**config.mk**
```make
export PLATFORM = asap7
export DESIGN_NAME = cdec_dp_param_flat
export DESIGN_NICKNAME = d
export VERILOG_FILES = /design/src/rtl/cdec_dp_param_if.sv /design/src/rtl/cdec_dp_param.sv /design/src/flat_wrapper.sv
export SDC_FILE = /design/constraint.sdc
export NUM_CORES = 1
export LEC_CHECK = 0
export BUFFER_PORTS_ARGS = -buffer_cell BUFx2_ASAP7_75t_R
export CORE_MARGIN = 1
export CORE_UTILIZATION = 51
export CORNER = TC
export CTS_BUF_LIST = BUFx4_ASAP7_75t_R BUFx8_ASAP7_75t_R
export CTS_CLUSTER_SIZE = 12
export DETAILED_ROUTE_END_ITERATION = 8
export PLACE_DENSITY = 0.72
export SLEW_MARGIN = 30
export SYNTH_ARGS = -nofsm -noshare
export SYNTH_HDL_FRONTEND = slang
export SYNTH_SLANG_ARGS = --single-unit
```
**constraint.sdc**
```tcl
# times in ps, capacitances in fF
create_clock -name clk_i -period 751 [get_ports clk_i]
set_input_delay 75.1 -clock clk_i [delete_from_list [all_inputs] [get_ports clk_i]]
set_output_delay 75.1 -clock clk_i [all_outputs]
set_load 5 [all_outputs]
```
**src/rtl/cdec_dp_param_if.sv**
```systemverilog
// Memory bus between the cdec datapath (master) and the memory (slave).
interface cdec_dp_param_if #(
    parameter int DW = 8
);
    logic [DW-1:0] adrs;      // memory address (MAR)
    logic [DW-1:0] data_in;   // read data from memory
    logic [DW-1:0] data_out;  // write data to memory (WDR)
    logic          mem_rd;    // read request, held until acknowledged
    logic          mem_wr;    // write request, held until acknowledged
    logic          mem_ack;   // completion strobe from memory

    modport master (
        output adrs, data_out, mem_rd, mem_wr,
        input  data_in, mem_ack
    );

    modport slave (
        input  adrs, data_out, mem_rd, mem_wr,
        output data_in, mem_ack
    );
endinterface

```
**src/rtl/cdec_dp_param.sv**
```systemverilog
// cdec_dp_param: microcoded datapath with a single XBUS, an ALU, NGPR general
// registers and a three-state memory handshake FSM. Register writes are frozen
// while a memory access is outstanding.
// Optional debug monitor: define CDEC_DBG_MON_EN to drive resdt_o from resad_i;
// otherwise resdt_o is tied to zero.
module cdec_dp_param #(
    parameter int DW   = 8,
    parameter int NGPR = 3
) (
    input  logic            clk_i,
    input  logic            rst_i,
    input  logic [16:0]     ctrl_i,
    cdec_dp_param_if.master mem_if,
    output logic            busy_o,
    output logic [DW-1:0]   i_o,
    output logic [2:0]      szcy_o,
    input  logic [7:0]      resad_i,
    output logic [DW-1:0]   resdt_o
);
    typedef enum logic [1:0] {
        IDLE    = 2'd0,
        RD_WAIT = 2'd1,
        WR_WAIT = 2'd2
    } state_t;

    state_t state_q, state_d;

    // Microcode word fields
    logic [1:0] mmrw;
    logic       fwr;
    logic       rwr;
    logic [3:0] xdst;
    logic [4:0] aluop;
    logic [3:0] xsrc;
    assign {mmrw, fwr, rwr, xdst, aluop, xsrc} = ctrl_i;

    // Architectural registers
    logic [DW-1:0] pc_q, mar_q, wdr_q, t_q, ir_q, r_q, rdr_q;
    logic [4:0]    flg_q;                 // {0, S, Z, Cy, 0}
    logic [DW-1:0] g_q [NGPR];
    logic [NGPR-1:0] g_we;

    logic [DW-1:0] xbus;
    logic [DW:0]   alu_wide;              // {carry/borrow, result}
    logic [DW-1:0] alu_res;
    logic          alu_s, alu_z, alu_cy;
    logic          wr_en;                 // register writes allowed this cycle
    logic          rdr_ld;                // capture read data into RDR
    logic          mem_rd, mem_wr;

    assign mem_if.adrs     = mar_q;
    assign mem_if.data_out = wdr_q;
    assign mem_if.mem_rd   = mem_rd;
    assign mem_if.mem_wr   = mem_wr;
    assign i_o             = ir_q;
    assign szcy_o          = flg_q[3:1];

    // XBUS source select; unassigned codes float to all-ones
    always_comb begin
        xbus = '1;
        case (xsrc)
            4'd0:    xbus = pc_q;
            4'd1:    xbus = r_q;
            4'd2:    xbus = rdr_q;
            4'd3:    xbus = DW'(flg_q);
            default: ;
        endcase
        for (int k = 0; k < NGPR; k++) begin
            if (xsrc == 4'(8 + k)) begin
                xbus = g_q[k];
            end
        end
    end

    // ALU: one extra bit carries carry-out, borrow or the shifted-out bit
    always_comb begin
        alu_wide = {1'b0, xbus};
        case (aluop)
            5'd1:    alu_wide = {1'b0, xbus} + {1'b0, t_q};
            5'd2:    alu_wide = {1'b0, xbus} + {1'b0, t_q} + {{DW{1'b0}}, flg_q[1]};
            5'd3:    alu_wide = {1'b0, xbus} - {1'b0, t_q};
            5'd4:    alu_wide = {1'b0, xbus} - {1'b0, t_q} - {{DW{1'b0}}, flg_q[1]};
            5'd5:    alu_wide = {1'b0, xbus & t_q};
            5'd6:    alu_wide = {1'b0, xbus | t_q};
            5'd7:    alu_wide = {1'b0, xbus ^ t_q};
            5'd8:    alu_wide = {1'b0, ~xbus};
            5'd9:    alu_wide = {1'b0, xbus} + {{DW{1'b0}}, 1'b1};
            5'd10:   alu_wide = {1'b0, xbus} - {{DW{1'b0}}, 1'b1};
            5'd11:   alu_wide = {xbus, 1'b0};
            5'd12:   alu_wide = {xbus[0], 1'b0, xbus[DW-1:1]};
            default: alu_wide = {1'b0, xbus};
        endcase
        alu_res = alu_wide[DW-1:0];
        alu_cy  = alu_wide[DW];
        alu_s   = alu_res[DW-1];
        alu_z   = (alu_res == '0);
    end

    // Memory FSM state register
    always_ff @(posedge clk_i or posedge rst_i) begin
        if (rst_i) begin
            state_q <= IDLE;
        end else begin
            state_q <= state_d;
        end
    end

    // Memory FSM next state, request strobes, stall and write gating
    always_comb begin
        state_d = state_q;
        mem_rd  = 1'b0;
        mem_wr  = 1'b0;
        busy_o  = 1'b0;
        wr_en   = 1'b0;
        rdr_ld  = 1'b0;
        case (state_q)
            IDLE: begin
                wr_en = 1'b1;
                if (mmrw == 2'b10) begin
                    state_d = RD_WAIT;
                    busy_o  = 1'b1;
                end else if (mmrw == 2'b01) begin
                    state_d = WR_WAIT;
                    busy_o  = 1'b1;
                end
            end
            RD_WAIT: begin
                mem_rd = 1'b1;
                busy_o = ~mem_if.mem_ack;
                if (mem_if.mem_ack) begin
                    rdr_ld  = 1'b1;
                    state_d = IDLE;
                end
            end
            WR_WAIT: begin
                mem_wr = 1'b1;
                busy_o = ~mem_if.mem_ack;
                if (mem_if.mem_ack) begin
                    state_d = IDLE;
                end
            end
            default: state_d = IDLE;
        endcase
    end

    // One write strobe per general register
    generate
        for (genvar gi = 0; gi < NGPR; gi++) begin : g_dec
            assign g_we[gi] = wr_en && (xdst == 4'(8 + gi));
        end
    endgenerate

    // Datapath registers; every write samples the pre-edge XBUS value
    always_ff @(posedge clk_i or posedge rst_i) begin
        if (rst_i) begin
            pc_q  <= '0;
            mar_q <= '0;
            wdr_q <= '0;
            t_q   <= '0;
            ir_q  <= '0;
            r_q   <= '0;
            rdr_q <= '0;
            flg_q <= '0;
            for (int k = 0; k < NGPR; k++) begin
                g_q[k] <= '0;
            end
        end else begin
            if (wr_en) begin
                case (xdst)
                    4'd0:    pc_q  <= xbus;
                    4'd1:    mar_q <= xbus;
                    4'd2:    wdr_q <= xbus;
                    4'd3:    t_q   <= xbus;
                    4'd4:    ir_q  <= xbus;
                    default: ;
                endcase
                if (rwr) begin
                    r_q <= alu_res;
                end
                if (fwr) begin
                    flg_q <= {1'b0, alu_s, alu_z, alu_cy, 1'b0};
                end
            end
            for (int k = 0; k < NGPR; k++) begin
                if (g_we[k]) begin
                    g_q[k] <= xbus;
                end
            end
            if (rdr_ld) begin
                rdr_q <= mem_if.data_in;
            end
        end
    end

`ifdef CDEC_DBG_MON_EN
    // Debug monitor read mux
    always_comb begin
        resdt_o = '0;
        case (resad_i)
            8'h00:   resdt_o = pc_q;
            8'h01:   resdt_o = ir_q;
            8'h02:   resdt_o = t_q;
            8'h03:   resdt_o = r_q;
            8'h04:   resdt_o = mar_q;
            8'h05:   resdt_o = mem_if.data_in;
            8'h06:   resdt_o = rdr_q;
            8'h07:   resdt_o = wdr_q;
            8'h0D:   resdt_o = DW'(flg_q);
            8'h0E:   resdt_o = DW'(state_q);
            default: ;
        endcase
        for (int k = 0; k < NGPR; k++) begin
            if (resad_i == 8'(16 + k)) begin
                resdt_o = g_q[k];
            end
        end
    end
`else
    assign resdt_o = '0;
    logic unused_resad;
    assign unused_resad = ^resad_i;
`endif

endmodule

```
**src/flat_wrapper.sv**
```systemverilog
// flat-port wrapper written by rule: the top's interface ports become plain ports
module cdec_dp_param_flat 
#(
    parameter int DW   = 8,
    parameter int NGPR = 3
)
  (clk_i, rst_i, ctrl_i, busy_o, i_o, szcy_o, resad_i, resdt_o, mem_if_adrs, mem_if_data_out, mem_if_mem_rd, mem_if_mem_wr, mem_if_data_in, mem_if_mem_ack);
  cdec_dp_param_if #(.DW(DW)) mem_if_i ();
  input  logic clk_i;
  input  logic rst_i;
  input  logic [16:0] ctrl_i;
  output logic busy_o;
  output logic [DW-1:0] i_o;
  output logic [2:0] szcy_o;
  input  logic [7:0] resad_i;
  output logic [DW-1:0] resdt_o;
  output wire logic [$bits(mem_if_i.adrs)-1:0] mem_if_adrs;
  output wire logic [$bits(mem_if_i.data_out)-1:0] mem_if_data_out;
  output wire logic [$bits(mem_if_i.mem_rd)-1:0] mem_if_mem_rd;
  output wire logic [$bits(mem_if_i.mem_wr)-1:0] mem_if_mem_wr;
  input wire logic [$bits(mem_if_i.data_in)-1:0] mem_if_data_in;
  input wire logic [$bits(mem_if_i.mem_ack)-1:0] mem_if_mem_ack;
  assign mem_if_adrs = mem_if_i.adrs;
  assign mem_if_data_out = mem_if_i.data_out;
  assign mem_if_mem_rd = mem_if_i.mem_rd;
  assign mem_if_mem_wr = mem_if_i.mem_wr;
  assign mem_if_i.data_in = mem_if_data_in;
  assign mem_if_i.mem_ack = mem_if_mem_ack;
  cdec_dp_param #(.DW(DW), .NGPR(NGPR)) u_core (.clk_i(clk_i), .rst_i(rst_i), .ctrl_i(ctrl_i), .mem_if(mem_if_i), .busy_o(busy_o), .i_o(i_o), .szcy_o(szcy_o), .resad_i(resad_i), .resdt_o(resdt_o));
endmodule
```
==> results.md, run 1 <==
- First-pass GRT wire length: 3560 um
- Die ar.: 262 um^2
- HP Class: in2async
- Worst Path Arrival: 728 ps
- Post-Place Setup Slack: 17.7 ps
- Core area: 199 um^2
- Total clock sinks: 85
- # setup viols final: 0
- GPL Wtd Cong: 0.611
- Maximum fanout along the worst path: 5
- GR peak layer: M2
- Yosys warning count: 1
- I/O pin count: 74
- Outcome: completed
- Total clock buffers created by CTS: 9
- H-tree depth: 3
- Syn Area/Cell: 0.129 um^2
- Slew Limit Fails: 0
- Drt wl/cell: 2.28 um
- Yosys cell types: 52
- Worst R2R End: u_core.flg_q[3]$_DFFE_PP0P_
- Largest cells by area after synthesis: DFFASRHQNx1 31%, OA21x2 7.9%, NAND2x1 7.4%
- Most area-hungry cell type in the Yosys netlist: DFFASRHQNx1
- Element type at the critical path end: flop
- Clock transition at path regs: 30 ps
- Die X: 16.2 um
- RSZ-0062 raised after global routing: no
- DRC viols: 0
- FF-to-FF Start: u_core.r_q[0]$_DFFE_PP0P_
- Post-layout util: 56.6%
- GR Util M3: 20.4%
- Initial core utilization: 51.7%
- Tcrit/Tclk final: 90.3%
- CP Launch Type: flop
- Clock Latency Late Sink: 67 ps
- R2R setup slack: 73 ps
- VDD IR-drop max: 1700 uV
- Yosys reg bits: 85
- ANT nets after route: 0
- Minimum hold slack: 17.5 ps
- Row cnt: 52
- Area Overhead vs Synth: 9.51%
- Pleak: 82.0 nW
- Die height: 16.2 um
- GRT Util Overall: 10.6%
- Setup TNS: 0 ps
- DP Area: 110 um^2
- 1st-pass router iterations: 4
- Post-Syn Instances: 795
- Vias per cell: 7.70
- Pin count of the biggest net entering global routing: 69
- Final worst path period need: 678 ps
- Final Cell Area: 112 um^2
- Post-synthesis sequential area ratio: 31.4%
- Root buffer cell: BUFx4
- Area of the mapped netlist: 103 um^2
- Fmax achieved: 1470 MHz
- Synth Flop Type: DFFASRHQNx1
- Fraction of layout cells with a size suffix above 1: 34.2%
- Crit Path Category: reg2reg
- Layout Nets: 948
- FF-to-FF path depth: 16
- M2 Usage GRT: 26.4%
- PwrDens: 7400 nW/um^2
- Top post-synthesis cells by count: 87 x NAND2x1, 85 x DFFASRHQNx1, 79 x OA21x2
- Grt ovf: 0
- CP required: 800 ps
- Vias in the first global route: 6,687
- Antenna fix cells: 0
- Max-Cap Viols: 0
- Area fraction of the dominant cell type after synthesis: 31.4%
- CTS tree: done
- Async SR Flop Fraction: 100%
- Cts repair resizes: 0
- Via count: 7,820
- Maximum buffer depth of the clock tree: 2
- Worst-Margin Slew: 154 ps
- Setup bufs post-CTS: 0
- M4 usage: 2.69%
- I/O Buffers: 57
- Post-Route Skew: 5.60 ps
- Leading cell type by number of instances after synthesis: NAND2x1
- Post-route setup slack: 72.7 ps
- Hpwl dp: 1710 um
- CTS Hold Bufs: 0
- Drt total wl: 2320 um
- Initial DRC count: 201
- Fin. Hold Viols: 0
- Max_slew headroom: 52.0%
## report_power, final
part / switching, mW / internal, mW / leakage, nW
logic: 0.249 / 0.228 / 63.7
clock network: 0.0509 / 0.0286 / 1.91
registers: 0.0550 / 0.221 / 16.3
total: 0.354 / 0.478 / 82.0
## metal layers
metal  wire length (um)  vias up
M4                  276       55
M6                    0        0
M3                 1110      548
M7                    0        -
M2                  878     4337
M1                    -     2880
M5                   58        0
## flip-flops by register name, summed over array words and instances (netlist names)
name,cells
u_core.rdr_q,8
u_core.r_q,8
u_core.pc_q,8
u_core.g_q,24
u_core.state_q,2
u_core.t_q,8
u_core.i_o,8
u_core.flg_q,3
u_core.mem_if.adrs,8
u_core.mem_if.data_out,8
## how the worst max path moves through the flow
stage,startpoint,to,depth (start not counted)
after detailed placement,ctrl_i[1],u_core.r_q[7]$_DFFE_PP0P_,17
after CTS,u_core.r_q[0]$_DFFE_PP0P_,u_core.flg_q[3]$_DFFE_PP0P_,16
after global placement,ctrl_i[0],u_core.r_q[7]$_DFFE_PP0P_,17
after floorplan,ctrl_i[0],u_core.r_q[7]$_DFFE_PP0P_,20
final,u_core.r_q[0]$_DFFE_PP0P_,u_core.flg_q[3]$_DFFE_PP0P_,16
after global routing,u_core.r_q[0]$_DFFE_PP0P_,u_core.flg_q[3]$_DFFE_PP0P_,17
## worst max-delay path, cell delays in order, from the launching register on
cell         delay (ps)
DFFASRHQNx1          71
AND2x2               28
AO21x1               22
OA211x2              35
OA211x2              41
FAx1                 36
MAJx2                39
MAJx2                27
MAJx2                25
MAJx2                27
FAx1                 23
FAx1                112
OR5x1                60
OA211x2              32
OA211x2              37
OAI21x1              14
OA21x2               28
## per-stage QoR
step,total power [mW],cells
final,0.832,1016
after global routing,0.861,1016
after CTS,0.831,1014
after detailed placement,0.753,998
after global placement,0.750,998
after floorplan,0.686,886
## kinds of logic (layout without fill, tap and decap cells)
logic type | Yosys count | count (layout) | synth area share (%)
AND/OR/NAND/NOR | 276 | 276 | 24.8
adder cells (fa/ha/maj) | 14 | 14 | 2.14
flip-flops | 85 | 85 | 31.4
XOR/XNOR | 36 | 36 | 5.66
buffers and inverters | 140 | 166 | 8.42
other | 2 | 93 | 0.0852
AO/OA/AOI/OAI | 242 | 242 | 27.5
## final cells by class
type	instances	area, um^2
clock buffer	10	1.02
clock inverter	6	0.583
fill	1141	86.2
inverter	72	3.28
multi-input combinational	568	61.7
sequential	85	32.2
tap	104	3.03
tie	93	4.07
timing repair buffer	78	6.52
## cells in the final DEF (no fill, tap or decap), types with 9 or more instances in the layout
| cell type | instances |
|---|---|
| OA21x2 | 79 |
| OR4x1 | 10 |
| NOR2x1 | 38 |
| NAND2x1 | 87 |
| MAJx2 | 9 |
| DFFASRHQNx1 | 85 |
| TIEHIx1 | 85 |
| XNOR2x2 | 27 |
| BUFx2 | 57 |
| OR3x1 | 45 |
| OA211x2 | 27 |
| BUFx3 | 18 |
| AND2x2 | 30 |
| AND3x1 | 24 |
| AOI21x1 | 15 |
| AO221x1 | 15 |
| AO21x1 | 53 |
| BUFx4 | 10 |
| INVx1 | 66 |
| OR2x2 | 14 |
| OAI21x1 | 10 |
Note: power is estimated with default switching activity, not from simulation.
==> inputs of run 2 (changes only) <==
Settings changed: CELL_PAD_IN_SITES_DETAIL_PLACEMENT set to 1, CELL_PAD_IN_SITES_GLOBAL_PLACEMENT set to 2, CORE_UTILIZATION 51 to 41, PLACE_DENSITY 0.72 to not set, PLACE_DENSITY_LB_ADDON set to 0.1.
==> run 2 against run 1 <==
  * Combinational power up 2%
  * Count of clock-buffer cells in the layout is the same
  * Hold slack worse by 1.4 ps
  * Final cell count grew 1.6%
  * First-iteration DRC count is 24% lower
  * Worst setup slack worse by 8.4 ps
  * Sequential cell count unchanged
  * Register-to-register slack worse by 8 ps
  * Die area grew 21%
  * Via count rose by 1.8%
  * Final area grew 1.1%
  * Maximum frequency decreased by 1.2%
==> results.md, run 2 (same netlist as run 1, synthesis figures left out) <==
- Maximum buffer depth of the clock tree: 2
- Outcome: completed
- 1st-pass router iterations: 4
- RSZ-0062 raised after global routing: no
- Slew Limit Fails: 0
- Die ar.: 318 um^2
- Total clock sinks: 85
- Largest Register: u_core.g_q
- Commonest non-fill, non-tap cells in the layout: 87 x NAND2x1, 85 x DFFASRHQNx1, 85 x TIEHIx1
- Via count: 7,959
- CTS Hold Bufs: 1
- VDD IR-drop max: 1940 uV
- Worst Path Arrival: 739 ps
- Drt wl/cell: 2.62 um
- Initial DRC count: 152
- Pin count of the biggest net entering global routing: 82
- Commonest non-fill, non-tap cell in the layout: NAND2x1
- Hpwl dp: 2040 um
- Max reg flops: 24
- Tcrit/Tclk final: 91.4%
- Core area: 247 um^2
- Post-route setup slack: 64.3 ps
- Die height: 17.8 um
- CTS tree: done
- CP Cell Sequence: AND2x2, AO21x1, OA211x2, OA211x2, FAx1, MAJx2, MAJx2, MAJx2, MAJx2, FAx1, FAx1, OR5x1, OA211x2, OA211x2, OAI21x1, OA21x2
- Post-Place Setup Slack: 1.13 ps
- PwrDens: 7450 nW/um^2
- First-pass GRT wire length: 4120 um
- Maximum fanout along the worst path: 5
- Setup TNS: 0 ps
- HP Class: in2async
- Fin. Hold Viols: 0
- Setup bufs post-CTS: 0
- Sequential power share: 32.8%
- Crit Path Category: reg2reg
- Clock Latency Late Sink: 69 ps
- Area Overhead vs Synth: 10.7%
- Switch share: 43.0%
- DRC viols: 0
- Fraction of layout cells with a size suffix above 1: 34.5%
- Antenna fix cells: 0
- Element type at the critical path end: flop
- Switching pwr: 0.364 mW
- GPL Wtd Cong: 0.606
- ANT nets after route: 0
- CP required: 803 ps
- Pleak: 82.9 nW
- Total clock buffers created by CTS: 9
- # setup viols final: 0
- Max_slew headroom: 51.4%
- Clk pwr share: 9.8%
- I/O pin count: 74
- Fmax achieved: 1460 MHz
- Root buffer cell: BUFx4
- Grt ovf: 0
- CP Launch Type: flop
- Max-Cap Viols: 0
- I/O Buffers: 57
- Worst-Margin Slew: 155 ps
- Drt total wl: 2710 um
- Post-Route Skew: 7.08 ps
- H-tree depth: 3
- Vias per cell: 7.71
- Internal portion of total power: 0.482 mW
- Vias in the first global route: 7,425
- Gate power share: 57.4%
- Cts repair resizes: 0
- CP max-delay cell: FAx1
- Initial core utilization: 41.6%
- Row cnt: 58
- Layout Nets: 952
- CP peak stage delay: 115 ps
- Clock transition at path regs: 32 ps
- Final worst path period need: 687 ps
- GRT Util Overall: 10.2%
- Die X: 17.8 um
run 2: cell count changes in the layout (fill, tap and decap cells not counted), sizes merged:
cell,before,now
BUF,88,92
CKINVDC,0,1
INV,78,77
run 2: final cells by class:
class | instances | area (um^2)
Clock inverter | 6 | 0.758
Timing Repair Buffer | 82 | 7.10
Tie cell | 93 | 4.07
Tap cell | 116 | 3.38
Sequential cell | 85 | 32.2
Clock buffer | 10 | 1.09
Multi-Input combinational cell | 568 | 61.7
Inverter | 72 | 3.28
Fill cell | 1638 | 133
run 2: stage by stage:
stage | total power [mW] | instances | utilization, % | hold WS [ps] | cell area (um^2)
after floorplan | 0.686 | 886 | - | 55.8 | 107
after global placement | 0.759 | 1013 | 44.9 | 58.1 | 111
after detailed placement | 0.764 | 1013 | 44.9 | 59.9 | 111
after CTS | 0.847 | 1030 | 45.7 | 15.8 | 113
after global routing | 0.877 | 1032 | 46.0 | 12.0 | 114
final | 0.846 | 1032 | 46.0 | 16.1 | 114
run 2: worst paths after layout:
path | slack [ps] | cells past startpoint | startpoint | to
worst max-delay path | 64 | 16 | u_core.r_q[0]$_DFFE_PP0P_ | u_core.r_q[7]$_DFFE_PP0P_
worst min-delay path | 16 | 3 | rst_i | u_core.g_q[13]$_DFFE_PP0P_
worst max register to register | 64 | 16 | u_core.r_q[0]$_DFFE_PP0P_ | u_core.r_q[7]$_DFFE_PP0P_
worst min register to register | 59 | 1 | u_core.rdr_q[2]$_DFFE_PP0P_ | u_core.rdr_q[2]$_DFFE_PP0P_
max in group asynchronous | 598 | 6 | rst_i | u_core.mem_if.adrs[3]$_DFFE_PP0P_
min in group clk_i | 23 | 3 | mem_if_data_in[2] | u_core.rdr_q[2]$_DFFE_PP0P_
run 2: layer usage:
layer,up-vias,global-route usage (%),routed length [um]
M2,4590,24.5,1120
M7,-,0,0
M6,0,0,0
M5,2,1.78,55
M4,67,1.94,159
M1,2889,-,-
M3,411,21.3,1370
run 2: power by group through the flow:
stage | Combinational (mW) | Clock (mW) | Sequential, mW
after detailed placement | 0.482 | 0 | 0.282
after global routing | 0.507 | 0.0881 | 0.281
after global placement | 0.477 | 0 | 0.281
after floorplan | 0.426 | 0 | 0.260
after CTS | 0.485 | 0.0845 | 0.278
final | 0.486 | 0.0828 | 0.278
run 2: critical path: cells and delay by family, from the launching register on:
kind	cells	cell delay [ps]
compound gates	7	210
flops	1	74
simple gates	2	90
fa+ha+maj	7	294
